===== src/rtl/lcd_pkg.sv =====
// lcd_pkg: shared definitions for the LCD SPI receiver.
//   COORD_W      coordinate width (9 bits, panels up to 512 pixels)
//   CMD_*        display command codes recognised by the decoder
//   dec_state_t  decoder state encoding
package lcd_pkg;

  localparam int COORD_W = 9;

  localparam logic [7:0] CMD_CASET = 8'h2A;
  localparam logic [7:0] CMD_RASET = 8'h2B;
  localparam logic [7:0] CMD_RAMWR = 8'h2C;

  typedef logic [COORD_W-1:0] coord_t;

  typedef enum logic [1:0] {
    ST_IDLE  = 2'd0,
    ST_CASET = 2'd1,
    ST_RASET = 2'd2,
    ST_RAMWR = 2'd3
  } dec_state_t;

endpackage


===== src/rtl/lcd_spi_rx_shift.sv =====
// lcd_spi_rx_shift: synchroniser plus byte deserialiser for the LCD SPI link.
// Ports:
//   sys_clk_50MHz, sys_rst_n  system clock, async active-low reset
//   cs, dc, sclk, mosi        raw SPI pins (asynchronous to sys_clk_50MHz)
//   rx_data, rx_valid         registered word {dc, byte} and its strobe
//   rx_err                    strobe: cs rose with a partial byte pending
//   byte_done, byte_word      same-cycle precursor of rx_valid/rx_data, so
//                             downstream registers can update together
//                             with rx_valid
//   cs_rise                   synchronised cs rising edge
module lcd_spi_rx_shift (
  input  logic       sys_clk_50MHz,
  input  logic       sys_rst_n,
  input  logic       cs,
  input  logic       dc,
  input  logic       sclk,
  input  logic       mosi,
  output logic [8:0] rx_data,
  output logic       rx_valid,
  output logic       rx_err,
  output logic       byte_done,
  output logic [8:0] byte_word,
  output logic       cs_rise
);

  logic [1:0] cs_sync, dc_sync, sclk_sync, mosi_sync;
  logic       cs_d, sclk_d;
  logic [2:0] bit_cnt;
  logic [6:0] shreg;
  logic       cs_active, sclk_rise, err_now;

  // cs synchroniser resets high (deselected) so release of reset never
  // looks like a cs edge.
  always_ff @(posedge sys_clk_50MHz or negedge sys_rst_n) begin
    if (!sys_rst_n) begin
      cs_sync   <= 2'b11;
      dc_sync   <= 2'b00;
      sclk_sync <= 2'b00;
      mosi_sync <= 2'b00;
      cs_d      <= 1'b1;
      sclk_d    <= 1'b0;
    end else begin
      cs_sync   <= {cs_sync[0], cs};
      dc_sync   <= {dc_sync[0], dc};
      sclk_sync <= {sclk_sync[0], sclk};
      mosi_sync <= {mosi_sync[0], mosi};
      cs_d      <= cs_sync[1];
      sclk_d    <= sclk_sync[1];
    end
  end

  always_comb begin
    cs_active = ~cs_sync[1];
    sclk_rise = sclk_sync[1] & ~sclk_d;
    cs_rise   = cs_sync[1] & ~cs_d;
    byte_done = cs_active & sclk_rise & (bit_cnt == 3'd7);
    byte_word = {dc_sync[1], shreg, mosi_sync[1]};
    err_now   = cs_rise & (bit_cnt != 3'd0);
  end

  always_ff @(posedge sys_clk_50MHz or negedge sys_rst_n) begin
    if (!sys_rst_n) begin
      bit_cnt  <= 3'd0;
      shreg    <= 7'd0;
      rx_data  <= 9'd0;
      rx_valid <= 1'b0;
      rx_err   <= 1'b0;
    end else begin
      rx_valid <= byte_done;
      rx_err   <= err_now;
      if (byte_done) begin
        rx_data <= byte_word;
      end
      if (!cs_active) begin
        bit_cnt <= 3'd0;
      end else if (sclk_rise) begin
        // 3-bit counter wraps to 0 on the 8th bit
        shreg   <= {shreg[5:0], mosi_sync[1]};
        bit_cnt <= bit_cnt + 3'd1;
      end
    end
  end

endmodule


===== src/rtl/lcd_spi_rx.sv =====
// lcd_spi_rx: LCD SPI receiver with optional command/pixel decoder.
// Build option: define LCD_SPI_RX_CMD_DECODE_EN to build the CASET/RASET/RAMWR
// decoder; otherwise only the deserialiser exists and pix_* are tied to 0.
// Ports:
//   sys_clk_50MHz, sys_rst_n  system clock, async active-low reset
//   cs, dc, sclk, mosi        SPI pins
//   rx_data, rx_valid, rx_err received word {dc, byte}, strobes
//   pix_x, pix_y, pix_data    address and RGB565 value of an emitted pixel
//   pix_valid                 one-cycle pixel strobe (same cycle as rx_valid)
//
// Decoder states:
//   state    | meaning
//   ST_IDLE  | no active command; data bytes ignored
//   ST_CASET | collecting 4 column-window bytes
//   ST_RASET | collecting 4 row-window bytes
//   ST_RAMWR | pairing bytes into pixels, advancing address
module lcd_spi_rx
  import lcd_pkg::*;
#(
  parameter int H_RES = 240,
  parameter int V_RES = 240
) (
  input  logic         sys_clk_50MHz,
  input  logic         sys_rst_n,
  input  logic         cs,
  input  logic         dc,
  input  logic         sclk,
  input  logic         mosi,
  output logic [8:0]   rx_data,
  output logic         rx_valid,
  output logic         rx_err,
  output logic [8:0]   pix_x,
  output logic [8:0]   pix_y,
  output logic [15:0]  pix_data,
  output logic         pix_valid
);

  logic       byte_done;
  logic [8:0] byte_word;
  logic       cs_rise;

  lcd_spi_rx_shift u_shift (
    .sys_clk_50MHz (sys_clk_50MHz),
    .sys_rst_n     (sys_rst_n),
    .cs            (cs),
    .dc            (dc),
    .sclk          (sclk),
    .mosi          (mosi),
    .rx_data       (rx_data),
    .rx_valid      (rx_valid),
    .rx_err        (rx_err),
    .byte_done     (byte_done),
    .byte_word     (byte_word),
    .cs_rise       (cs_rise)
  );

`ifdef LCD_SPI_RX_CMD_DECODE_EN

  dec_state_t state_q, state_d;
  coord_t     x_start, x_end, y_start, y_end;
  coord_t     cur_x, cur_y;
  coord_t     win_start_tmp;
  logic       win_end_hi;
  logic [1:0] win_idx;
  logic       pix_phase;
  logic [7:0] pix_hi;
  logic       is_data;
  logic [7:0] rx_byte;

  assign is_data = byte_word[8];
  assign rx_byte = byte_word[7:0];

  always_ff @(posedge sys_clk_50MHz or negedge sys_rst_n) begin
    if (!sys_rst_n) state_q <= ST_IDLE;
    else            state_q <= state_d;
  end

  always_comb begin
    state_d = state_q;
    if (byte_done) begin
      if (!is_data) begin
        case (rx_byte)
          CMD_CASET: state_d = ST_CASET;
          CMD_RASET: state_d = ST_RASET;
          CMD_RAMWR: state_d = ST_RAMWR;
          default:   state_d = ST_IDLE;
        endcase
      end else if ((state_q == ST_CASET || state_q == ST_RASET) &&
                   win_idx == 2'd3) begin
        state_d = ST_IDLE;
      end
    end
  end

  always_ff @(posedge sys_clk_50MHz or negedge sys_rst_n) begin
    if (!sys_rst_n) begin
      x_start       <= '0;
      x_end         <= coord_t'(H_RES - 1);
      y_start       <= '0;
      y_end         <= coord_t'(V_RES - 1);
      cur_x         <= '0;
      cur_y         <= '0;
      win_start_tmp <= '0;
      win_end_hi    <= 1'b0;
      win_idx       <= 2'd0;
      pix_phase     <= 1'b0;
      pix_hi        <= 8'd0;
      pix_x         <= '0;
      pix_y         <= '0;
      pix_data      <= 16'd0;
      pix_valid     <= 1'b0;
    end else begin
      pix_valid <= 1'b0;
      if (byte_done) begin
        if (!is_data) begin
          // any command aborts a window load or a half-received pixel
          win_idx   <= 2'd0;
          pix_phase <= 1'b0;
          if (rx_byte == CMD_RAMWR) begin
            cur_x <= x_start;
            cur_y <= y_start;
            pix_x <= x_start;
            pix_y <= y_start;
          end
        end else begin
          case (state_q)
            ST_CASET, ST_RASET: begin
              win_idx <= win_idx + 2'd1;
              case (win_idx)
                2'd0: win_start_tmp[8]   <= rx_byte[0];
                2'd1: win_start_tmp[7:0] <= rx_byte;
                2'd2: win_end_hi         <= rx_byte[0];
                default: begin
                  // start and end commit together on the last byte
                  if (state_q == ST_CASET) begin
                    x_start <= win_start_tmp;
                    x_end   <= {win_end_hi, rx_byte};
                  end else begin
                    y_start <= win_start_tmp;
                    y_end   <= {win_end_hi, rx_byte};
                  end
                end
              endcase
            end
            ST_RAMWR: begin
              if (!pix_phase) begin
                pix_hi    <= rx_byte;
                pix_phase <= 1'b1;
              end else begin
                pix_phase <= 1'b0;
                pix_data  <= {pix_hi, rx_byte};
                pix_x     <= cur_x;
                pix_y     <= cur_y;
                pix_valid <= 1'b1;
                // counters wrap mod 512 so a start > end window still
                // reaches end eventually
                if (cur_x == x_end) begin
                  cur_x <= x_start;
                  cur_y <= (cur_y == y_end) ? y_start : cur_y + 9'd1;
                end else begin
                  cur_x <= cur_x + 9'd1;
                end
              end
            end
            default: ;
          endcase
        end
      end else if (cs_rise) begin
        pix_phase <= 1'b0;
      end
    end
  end

`else

  logic decode_unused;
  assign decode_unused = ^{byte_done, byte_word, cs_rise,
                           9'(H_RES), 9'(V_RES)};

  assign pix_x     = '0;
  assign pix_y     = '0;
  assign pix_data  = '0;
  assign pix_valid = 1'b0;

`endif

endmodule

===== config.mk =====
export PLATFORM = ihp-sg13g2
export DESIGN_NAME = lcd_spi_rx
export DESIGN_NICKNAME = d
export VERILOG_FILES = /design/src/rtl/lcd_pkg.sv /design/src/rtl/lcd_spi_rx_shift.sv /design/src/rtl/lcd_spi_rx.sv
export SDC_FILE = /design/constraint.sdc
export NUM_CORES = 1
export LEC_CHECK = 0
export ABC_AREA = 1
export BUFFER_PORTS_ARGS = -buffer_cell sg13g2_buf_2
export CELL_PAD_IN_SITES_DETAIL_PLACEMENT = 1
export CELL_PAD_IN_SITES_GLOBAL_PLACEMENT = 1
export CORE_UTILIZATION = 42
export CTS_BUF_LIST = sg13g2_buf_4 sg13g2_buf_8
export CTS_CLUSTER_DIAMETER = 40
export DETAILED_ROUTE_END_ITERATION = 12
export PLACE_DENSITY_LB_ADDON = 0.1
export SYNTH_ARGS = -nofsm -noshare
export SYNTH_HDL_FRONTEND = slang
export SYNTH_SLANG_ARGS = --single-unit

===== constraint.sdc =====
create_clock -name sys_clk_50MHz -period 1.65 [get_ports sys_clk_50MHz]
set_clock_uncertainty 0.2 [all_clocks]
set_input_delay 0.33 -clock sys_clk_50MHz [delete_from_list [all_inputs] [get_ports sys_clk_50MHz]]
set_output_delay 0.33 -clock sys_clk_50MHz [all_outputs]
set_load 0.1 [all_outputs]

Yosys cells after proc, flatten, opt, wreduce, memory -nomap -nowiden
Cells that the tools add are included.

$add $sub $neg: 1. Equality and inequality tests: 1. Muxes and demuxes: 2. Bitwise logic cells: 8. Reduce and logical (&&, ||, !) cells: 3.

Operators with widths (count): two-way mux 3 bit (2); AND 1 bit (5); adder 3 x 1 -> 3 bit (second input constant) (1); == test 3 bit (second input constant) (1); NOT 1 bit (3); nonzero test 3 bit (1); AND reduction 2 bit (1); nonzero test 2 bit (1).

Register bits after elaboration: 31. Input port bits: 6. Output and inout bits: 46. Word-level logic and storage cells: 26.

Longest topological paths before layout
Gate-level depths: netlist of the first run.

Word-level depth: 4. Gate-level depth with buffers: 6. Depth with buffers taken out: 6.

Cells and area by module
A second synthesis of the first run with hierarchy kept.

Cells, all modules: 145. Area total of the unflattened synthesis: 2424.0 um^2.

By module, submodules not included: lcd_spi_rx_shift (instances 1, cells an instance 109, area each 2162.8 um^2, seq. area each 1518.7 um^2); lcd_spi_rx (instances 1, cells an instance 36, area each 261.3 um^2, seq. area each 0.0 um^2).

Worst setup path before layout of the first run
Ideal clock, no wire load.

Path type: reg-to-output. From: register u_shift.rx_data[0]. To: output port rx_data[0]. Arrival: 0.434 ns. Data required time: 1.120 ns. Setup slack: 0.686 ns. Stages on the path, launching flop included: 1. Path through: dfrbpq_1.

RTL lines: start, declared (line lcd_spi_rx_shift.sv:18) `output logic [8:0] rx_data,`; start signal, assigned (line lcd_spi_rx_shift.sv:72) `rx_data <= byte_word;`; end, declared (line lcd_spi_rx.sv:29) `output logic [8:0] rx_data,`.

No word-level cell between the ends.

Worst setup path after layout of the first run
From: register u_shift.rx_data[7]. To: output port rx_data[7].

No word-level cell between the ends.

==> results by group, run 1 <==
Finish
  • Nets@finish: 187
  • Share of post-route cells with drive strength above 1: 17.2%
  • Most frequent cells in the layout: tielo, dfrbpq_1, nand2_1
  • Synth-to-Final Area Change: 16.9%
  • Most common cell after layout, fill and taps aside: tielo
  • Antenna cells: 0

Timing
  • Fin. max-slew vios: 0
  • Final WS setup: roughly 0.50 ns
  • Fin crit share: 69.6%
  • Max-fanout violation count: 0
  • Max frequency: approximately 870 MHz
  • Slew margin rel.: 90.8%
  • # setup viols final: 0
  • Worst slew pin tran: 0.232 ns
  • RSZ-0062 raised after global routing: false
  • Fin crit period: 1.15 ns
  • Final hold viol count: 0
  • Setup TNS: 0 ns

Critical path
  • Critical-path cell list: buf_2
  • CP max FO: 2
  • Crit. path cell count: 1
  • R2R depth: 3
  • Slowest-stage cell, CP: buf_2
  • Slowest Stage Delay on Critical Path: 0.22 ns
  • Startpoint types: flip-flop
  • Crit path required time: 1.12 ns
  • CP Class: flip-flop to output pin
  • Top delay family on crit path: buffers and inverters
  • CP Buf/Inv Count: 1
  • Critical path endpoint category: output pin
  • Worst Path Arrival: around 0.62 ns

Drt
  • Total number of vias: 830
  • Final antenna-violating net count: 0
  • Wirelength per Cell: 22.1 um
  • Drt pass-1 iters: 3
  • DR WL Metal3: about 1900 um
  • Metal2 wire length: approximately 2100 um
  • WL Metal4: 0 um
  • Drt drc: 0
  • Via/cell ratio: about 4.6
  • Starting DRT DRC Count: 43
  • Final wirelength: 3980 um

Power and ir drop
  • Combinational Power Share: around an eighth
  • Sw Share: between 20% and 30%
  • Max VDD drop: roughly 4.6 mV
  • Clk pwr share: 21.9%
  • Sequential Power Share: 64.9%
  • Power per cell area: 598 nW/um^2
  • Switching Power: 0.380 mW
  • Pleak: between 150 and 200 nW
  • P_int: 1.30 mW

Global route
  • Pin count of the biggest net entering global routing: 9
  • Initial antenna violation count: 0
  • Congestion Overflow GR: 0
  • First-pass GRT wire length: 6360 um
  • GRT Resource Usage Total: 4.93%
  • Vias in the first global route: 963

Clocking
  • Worst skew pair latency: approximately 0.22 ns
  • Clock sinks: 31
  • Clock H-tree levels: 3
  • Max clock buf depth: 2
  • Root buffer cell: buf_4
  • CTS tree: built
  • Clock transition at path regs: 0.04 ns
  • CTS Buf Count: 9

Placement
  • GP Congestion: 0.509
  • Pre-CTS setup slack: 0.563 ns
  • # port buffers: 16
  • DP Wirelength: 3110 um

Die
  • Initial core utilization: 44.6%
  • Die area: 12200 sq um
  • Die Y: between 100 and 150 um
  • TAP cells: 0
  • CORE AREA: 5380 sq um
  • I/O pin cnt: 52
  • Die width: approximately 110 um
  • # rows: 19

Logic synthesis
  • Ys Warns: 1
  • Cell variety after synth: 17
  • Sequential share of the synthesized area: 63.3%
  • Mean post-synth cell area: 17.0 sq um
  • Synthesized area: around 2400 sq um
  • Post-Syn Instances: about 140
  • #FFs+latches synth: 31

Hold path
  • Hold path depth: 2
  • Worst Hold Class: input port to flip-flop

Run status
  • Status: finished, final reports clean

Run
  • Max Cap Viol: 0
[synthesized netlist by cell type]
cell,n,area [sq um]
nor2_1,5,36.3
a21oi_1,4,36.3
buf_1,35,254
buf_2,1,9.07
inv_4,1,10.9
or2_1,1,9.07
buf_4,2,29.0
o21ai_1,6,54.4
buf_8,1,23.6
nand3_1,11,99.8
tielo,1,7.26
inv_1,8,43.5
nand2_2,3,32.7
nand2_1,29,210
nor2b_2,1,12.7
dfrbpq_1,31,1520
nor2_2,1,10.9
[power by group through the flow]
stage | combinational (mW) | sequential [mW] | clock (mW)
2_1_floorplan | 0.199 | 1.10 | 0
4_1_cts | 0.218 | 1.09 | 0.381
5_1_grt | 0.235 | 1.09 | 0.413
3_3_place_gp | 0.204 | 1.10 | 0
3_5_place_dp | 0.208 | 1.10 | 0
6_report | 0.222 | 1.09 | 0.368
[area by class of cell]
cell class                 instances  area [sq um]
clock buffer                       9           131
fill                             371          2570
timing repair buffer              34           339
sequential                        31          1520
inverter                           9          54.4
tie                               35           254
clock inverter                     1          5.44
multi-input combinational         61           503
[final timing paths]
path,slack (ns),end,start
worst max-delay path,0.50,rx_data[7],u_shift.rx_data[7]
worst min-delay path,0.02,u_shift.cs_sync[0],cs
worst max register to register,0.56,u_shift.shreg[2],u_shift.sclk_sync[1]
worst min register to register,0.05,u_shift.cs_d,u_shift.cs_sync[1]
max in group asynchronous,0.82,u_shift.rx_err,sys_rst_n
min in group asynchronous,0.14,u_shift.sclk_d,sys_rst_n
[flip-flops by register name, summed over array words and instances (netlist names)]
name / cells
u_shift.bit_cnt: 3
u_shift.cs_d: 1
u_shift.cs_sync: 2
u_shift.sclk_sync: 2
u_shift.shreg: 7
u_shift.rx_valid: 1
u_shift.rx_err: 1
u_shift.sclk_d: 1
u_shift.mosi_sync: 2
u_shift.rx_data: 9
u_shift.dc_sync: 2
[cells by family (layout without fill, tap and decap cells)]
logic type	Yosys count	in the layout	synth area share, %
and+or+nand+nor	51	51	17.2
other	1	35	0.303
DFF	31	31	63.3
buffers and inverters	48	53	15.4
AOI/OAI and AO/OA	10	10	3.78
[through the flow]
| step | std cells | power [mW] | area, sq um | utilization (%) | hold WS, ns |
|---|---|---|---|---|---|
| finish | 180 | 1.68 | 2810 | 52.2 | 0.0242 |
| floorplan | 175 | 1.29 | 2650 | - | -0.0164 |
| global placement | 163 | 1.30 | 2550 | 47.5 | -0.0163 |
| detailed placement | 163 | 1.31 | 2550 | 47.5 | -0.0144 |
| CTS | 180 | 1.69 | 2810 | 52.2 | 0.0153 |
| global route | 180 | 1.74 | 2810 | 52.2 | 0.00684 |
[repair_timing]
item                                    in CTS  in global routing
hold buffers                                 7                  0
setup buffers                                0                  0
endpoints found under the setup margin       0                  0
endpoints found under the hold margin        7                  0
resized for setup                            0                  0
[metal layers]
| layer | share of wire [%] | vias to the layer above | track usage (%) |
|---|---|---|---|
| Metal1 | - | 476 | - |
| Metal3 | 47 | 0 | 7.89 |
| Metal4 | 0 | 0 | 0 |
| Metal5 | 0 | - | 0 |
| Metal2 | 53 | 354 | 12.4 |
No activity file was read; power rests on OpenSTA's default activity.
==> run 2: changes to the inputs <==
- CORE_UTILIZATION: 42 -> 39
- clock period: 1.65 -> 1.1 ns (I/O delays scaled with it)
==> run 2 against run 1 <==
The run now ends with hold timing unresolved. Sequential power grew 50%. Worst setup slack lost 0.45 ns. Critical path depth is the same. Global-route usage shrank 0.095 points. Combinational power grew 51%. Die area grew 5.2%. Cell count is the same. Register-to-register slack lost 0.47 ns. Flip-flop and latch count is the same. Design area grew 1.2%. Non-clock buffer count is the same. Count of clock-buffer cells in the layout is the same. Critical endpoint is now rx_data[8]. Largest cell class unchanged. Highest routed layer is now Metal4.
==> results by group, run 2 (synthesis results as in run 1) <==
Global route
  • Pin count of the biggest net entering global routing: 9 (unchanged)
  • Congestion Overflow GR: 0 (unchanged)
  • GR Util Metal2: 12.2% (-0.26 points)
  • GR peak layer: Metal2
  • GRT Resource Usage Total: 4.84% (-0.095 points)
  • Vias in the first global route: 978 (+1.6%)
  • GR Layer Usage Metal3: 7.71% (-0.18 points)
  • Metal4 Usage GRT: 0% (unchanged)
  • Initial antenna violation count: 0 (unchanged)
  • First-pass GRT wire length: 6390 um (+0.46%)

Finish
  • Synth-to-Final Area Change: 18.3%
  • Nets@finish: 187 (unchanged)
  • Biggest register: u_shift.rx_data
  • Filler cells: 404 (+8.9%)
  • Most common cell after layout, fill and taps aside: tielo
  • Regs by FF count: u_shift.rx_data x9, u_shift.shreg x7, u_shift.bit_cnt x3
  • Most frequent cells in the layout: tielo, dfrbpq_1, nand2_1
  • Final Util: 48.3% (-3.9 points)
  • Share of post-route cells with drive strength above 1: 20.6% (+3.3 points)
  • Antenna cells: 0 (unchanged)
  • Number of flip-flops in the largest register: 9 (unchanged)

Drt
  • Drt pass-1 iters: 4 (+1)
  • Final wirelength: 4090 um (+2.7%)
  • Final antenna-violating net count: 0 (unchanged)
  • Wirelength per Cell: 22.7 um (+2.7%)
  • Total number of vias: 866 (+4.3%)
  • Drt drc: 0 (unchanged)
  • Starting DRT DRC Count: 46 (+7.0%)
  • Via/cell ratio: 4.81 (+4.3%)

Die
  • I/O pin cnt: 52 (unchanged)
  • TAP cells: 0 (unchanged)
  • # rows: 20 (+1)
  • CORE AREA: 5880 sq um (+9.3%)
  • Die width: 113 um (+2.6%)
  • Initial core utilization: 40.8% (-3.8 points)
  • Die area: 12900 sq um (+5.2%)
  • Die Y: 113 um (+2.6%)

Critical path
  • Startpoint types: flip-flop
  • Crit path required time: 0.68 ns (-0.44 ns)
  • Top delay family on crit path: buffers and inverters
  • CP max FO: 2 (unchanged)
  • Crit. path cell count: 1 (unchanged)
  • CP Buf/Inv Count: 1 (unchanged)
  • Critical path endpoint category: output pin
  • CP Class: flip-flop to output pin
  • Slowest Stage Delay on Critical Path: 0.22 ns (about the same)
  • R2R depth: 5 (+2)
  • Slowest-stage cell, CP: buf_2
  • Critical-path cell list: buf_2
  • Worst Path Arrival: 0.63 ns (about the same)

Timing
  • RSZ-0062 raised after global routing: false
  • Setup TNS: 0 ns (unchanged)
  • Max-fanout violation count: 0 (unchanged)
  • Hold_ws: -0.000893 ns (-0.0250 ns)
  • # setup viols final: 0 (unchanged)
  • Max frequency: 956 MHz
  • Worst slew pin tran: 0.219 ns (-0.0128 ns)
  • Fin crit period: 1.05 ns
  • Fin crit share: around 95%
  • Final hold viol count: 1 (+1)
  • Fin. max-slew vios: 0 (unchanged)
  • Slew margin rel.: 91.3% (+0.51 points)

Power and ir drop
  • Max VDD drop: 5.51 mV (+21%)
  • Pleak: 189 nW (+21%)
  • Power per cell area: 892 nW/um^2 (+49%)
  • Design Power: 2.53 mW (+51%)

Clocking
  • CTS Buf Count: 9 (unchanged)
  • Clock H-tree levels: 3 (unchanged)
  • Clock transition at path regs: 0.04 ns (about the same)
  • Worst skew pair latency: 0.22 ns (about the same)
  • CTS tree: built
  • Root buffer cell: buf_4
  • Clock sinks: 31 (unchanged)
  • Post-CTS Setup Bufs: 0 (unchanged)
  • Max clock buf depth: 2 (unchanged)

Placement
  • DP Wirelength: 3130 um (+0.90%)
  • # port buffers: 16 (unchanged)
  • GP Congestion: 0.524 (+3.0%)

Hold path
  • Hold path depth: 0 (-2)
  • Worst Hold Class: flip-flop to flip-flop

Run status
  • Violated checks: hold timing
  • Status: finished, violations left

Run
  • Max Cap Viol: 0 (unchanged)
## run 2: final timing paths
kind,endpoint,slack [ns],start
worst min-delay path,u_shift.dc_sync[1],-0.0009,u_shift.dc_sync[0]
min in group asynchronous,u_shift.shreg[2],0.02,sys_rst_n
worst max register to register,u_shift.rx_data[3],0.09,u_shift.bit_cnt[0]
worst min register to register,u_shift.dc_sync[1],-0.0009,u_shift.dc_sync[0]
max in group asynchronous,u_shift.rx_data[3],0.38,sys_rst_n
worst max-delay path,rx_data[8],0.05,u_shift.rx_data[8]
## run 2: report_power, final
part	total (mW)	switching [mW]	internal, mW
registers	1.63	0.0303	1.60
logic	0.335	0.291	0.0447
clock network	0.562	0.261	0.301
total	2.53	0.582	1.95
## run 2: what timing repair did
action                                 in CTS  in global routing
setup endpoints to repair                   0                  3
hold buffers                                7                  0
gates resized for setup                     0                  3
endpoints found under the hold margin       7                  0
## run 2: layer usage
metal	wire [um]	up-vias
Metal5	0	-
Metal4	34	0
Metal3	1810	9
Metal2	2240	388
Metal1	-	469
## run 2: cell type report
class	count	area, sq um	area share [%]
inverters	9	54.4	1.92
repair buffers	34	372	13.1
clock inverters	1	5.44	0.192
flip-flops and latches	31	1520	53.5
clock buffers	9	131	4.60
tie cells	35	254	8.95
multi-input cells	61	503	17.7
## run 2: metrics by stage
step | cells | setup slack [ns] | cell area (sq um)
floorplan | 175 | 0.194 | 2650
CTS | 180 | 0.0402 | 2820
detailed placement | 163 | 0.0839 | 2570
global placement | 163 | 0.117 | 2570
finish | 180 | 0.0544 | 2840
global route | 180 | 0.00189 | 2840
==> run 3: changes to the inputs <==
- BUFFER_PORTS_ARGS: -buffer_cell sg13g2_buf_2 -> default
- CORE_UTILIZATION: 39 -> 48
- DONT_BUFFER_PORTS: default -> 1
==> run 3 against run 2 <==
The run still ends with hold timing unresolved. Wire length grew 3.4%. Worst setup slack gained 0.0013 ns. Flip-flop and latch count is the same. Critical path type is now flip-flop to flip-flop. Critical endpoint is now u_shift.rx_data[4]. Highest routed layer unchanged.
==> results by group, run 3 (synthesis results as in run 1) <==
Clocking
  • Worst skew pair latency: 0.21 ns (about the same)
  • Clock sinks: 31 (unchanged)
  • Clock H-tree levels: 3 (unchanged)
  • Clock transition at path regs: 0.04 ns (about the same)
  • CTS Buf Count: 9 (unchanged)
  • CTS tree: built
  • CTS Hold Buffers Added: 8 (+1)
  • Root buffer cell: buf_4
  • Max clock buf depth: 2 (unchanged)

Drt
  • Via/cell ratio: 4.89 (+1.6%)
  • Drt drc: 0 (unchanged)
  • Final antenna-violating net count: 0 (unchanged)
  • Wirelength per Cell: 24.0 um (+5.7%)
  • Drt pass-1 iters: 4 (unchanged)
  • Final wirelength: 4220 um (+3.4%)
  • Starting DRT DRC Count: 56 (+22%)
  • Total number of vias: 860 (-0.69%)

Finish
  • Regs by FF count: u_shift.rx_data x9, u_shift.shreg x7, u_shift.bit_cnt x3
  • Final Util: 59.9% (+12 points)
  • Antenna cells: 0 (unchanged)
  • Multi-input logic area: 503 sq um (unchanged)
  • Design area: 2860 sq um (+0.64%)
  • Filler cells: 316 (-22%)
  • Nets@finish: 183 (-2.1%)
  • Most common cell after layout, fill and taps aside: tielo
  • Synth-to-Final Area Change: 19.1%
  • Reg area: 1520 sq um (+0.12%)
  • Biggest register: u_shift.rx_data
  • Most frequent cells in the layout: tielo, dfrbpq_1, nand2_1
  • Number of flip-flops in the largest register: 9 (unchanged)
  • Share of post-route cells with drive strength above 1: 19.3% (-1.2 points)
  • Finished Layout Cells: 176 (-2.2%)

Global route
  • GRT Resource Usage Total: 5.71% (+0.87 points)
  • Congestion Overflow GR: 0 (unchanged)
  • Pin count of the biggest net entering global routing: 32 (+23)
  • Initial antenna violation count: 0 (unchanged)
  • Vias in the first global route: 947 (-3.2%)
  • First-pass GRT wire length: 6490 um (+1.6%)

Timing
  • Hold_ws: -0.0969 ns (-0.0960 ns)
  • Worst slew pin tran: 0.215 ns (-0.00428 ns)
  • Max-fanout violation count: 0 (unchanged)
  • Final hold viol count: 31 (+30)
  • Slew margin rel.: 91.4% (+0.17 points)
  • Max frequency: 958 MHz (+0.13%)
  • Setup TNS: 0 ns (unchanged)
  • # setup viols final: 0 (unchanged)
  • Fin crit share: 94.9% (-0.12 points)
  • Fin crit period: 1.04 ns (-0.00133 ns)
  • Fin. max-slew vios: 0 (unchanged)

Power and ir drop
  • Power per cell area: 878 nW/um^2 (-1.5%)
  • Pleak: 118 nW (-37%)
  • Max VDD drop: 7.49 mV (+36%)

Run status
  • Status: finished, violations left
  • Violated checks: hold timing

Die
  • # rows: 18 (-10%)
  • Die Y: 106 um (-6.8%)
  • TAP cells: 0 (unchanged)
  • Initial core utilization: 50.3% (+9.5 points)
  • I/O pin cnt: 52 (unchanged)
  • Die area: 11200 sq um (-13%)
  • Die width: 106 um (-6.8%)
  • CORE AREA: 4770 sq um (-19%)

Critical path
  • Reg2Reg Capture Point: u_shift.rx_data[4]
  • RR Startpoint: u_shift.bit_cnt[1]
  • Crit path required time: 0.99 ns (+0.31 ns)
  • Worst R2R Setup Slack: 0.06 ns (-0.03 ns)
  • Critical path endpoint category: flip-flop
  • R2R depth: 5 (unchanged)
  • CP Class: flip-flop to flip-flop
  • CP max FO: 7 (+5)
  • Startpoint types: flip-flop
  • Worst Path Arrival: 0.93 ns (+0.30 ns)

Placement
  • Placed cell area: 2530 sq um (-1.5%)
  • # port buffers: 0 (-16)
  • Dpl cells: 153 (-6.1%)
  • DP Wirelength: 3000 um (-4.4%)
  • GP Congestion: 0.526 (+0.42%)

Hold path
  • Worst Hold Class: input port to asynchronous set/reset pin

Run
  • Max Cap Viol: 0 (unchanged)
-- run 3: cell count changes in the layout (fill, tap and decap cells not counted), sizes merged --
cell	previous run	this run
dlygate4sd3	7	8
buf	36	31
-- run 3: layout make-up --
type | count | area share, %
clock buffer | 9 | 4.57
tie | 35 | 8.89
multi-input combinational | 61 | 17.6
timing repair buffer | 30 | 13.6
clock inverter | 1 | 0.191
inverter | 9 | 1.91
sequential | 31 | 53.2
-- run 3: through the flow --
| stage | hold WS (ns) | worst slack, ns | power (mW) |
|---|---|---|---|
| floorplan | -0.0164 | 0.194 | 1.94 |
| global placement | -0.0160 | 0.0702 | 1.93 |
| detailed placement | -0.0134 | 0.00640 | 1.94 |
| CTS | -0.0943 | 0.0217 | 2.51 |
| global route | -0.103 | -0.00876 | 2.60 |
| finish | -0.0969 | 0.0557 | 2.51 |
-- run 3: metal layers --
layer	vias up	track usage, %	wire length, um	share of wire [%]
Metal5	-	0	0	0
Metal4	0	0.133	32	0.76
Metal3	5	8.91	1940	46
Metal2	393	14.5	2250	53
Metal1	462	-	-	-
-- run 3: repair_timing --
action                                  CTS  global route
endpoints found under the setup margin    5            14
pin swaps                                 1             2
hold endpoints to repair                 39            31
setup buffers                             1             4
gates resized for setup                   1             3
-- run 3: power by group --
part           internal [mW]  total (mW)  switching [mW]
clock network          0.301       0.554           0.253
registers               1.60        1.64          0.0336
logic                 0.0403       0.317           0.276
total                   1.95        2.51           0.563
-- run 3: critical path: stages, from the launching register on --
cell and delay (ns):
dfrbpq_1 0.21, nand2_2 0.09, nor2_2 0.13, buf_4 0.15, nand3_1 0.09, nand2_1 0.07
-- run 3: worst max-delay path by stage --
| stage | endpoint | slack (ns) | start | cells past startpoint |
|---|---|---|---|---|
| final | u_shift.rx_data[4] | 0.06 | u_shift.bit_cnt[1] | 5 |
| after global routing | u_shift.rx_data[4] | -0.009 | u_shift.bit_cnt[1] | 5 |
| after CTS | u_shift.rx_data[4] | 0.02 | u_shift.cs_sync[1] | 4 |
| after detailed placement | u_shift.rx_data[4] | 0.006 | u_shift.bit_cnt[0] | 6 |
| after global placement | u_shift.rx_data[3] | 0.07 | u_shift.bit_cnt[0] | 5 |
| after floorplan | u_shift.rx_data[0] | 0.19 | u_shift.rx_data[0] | 2 |
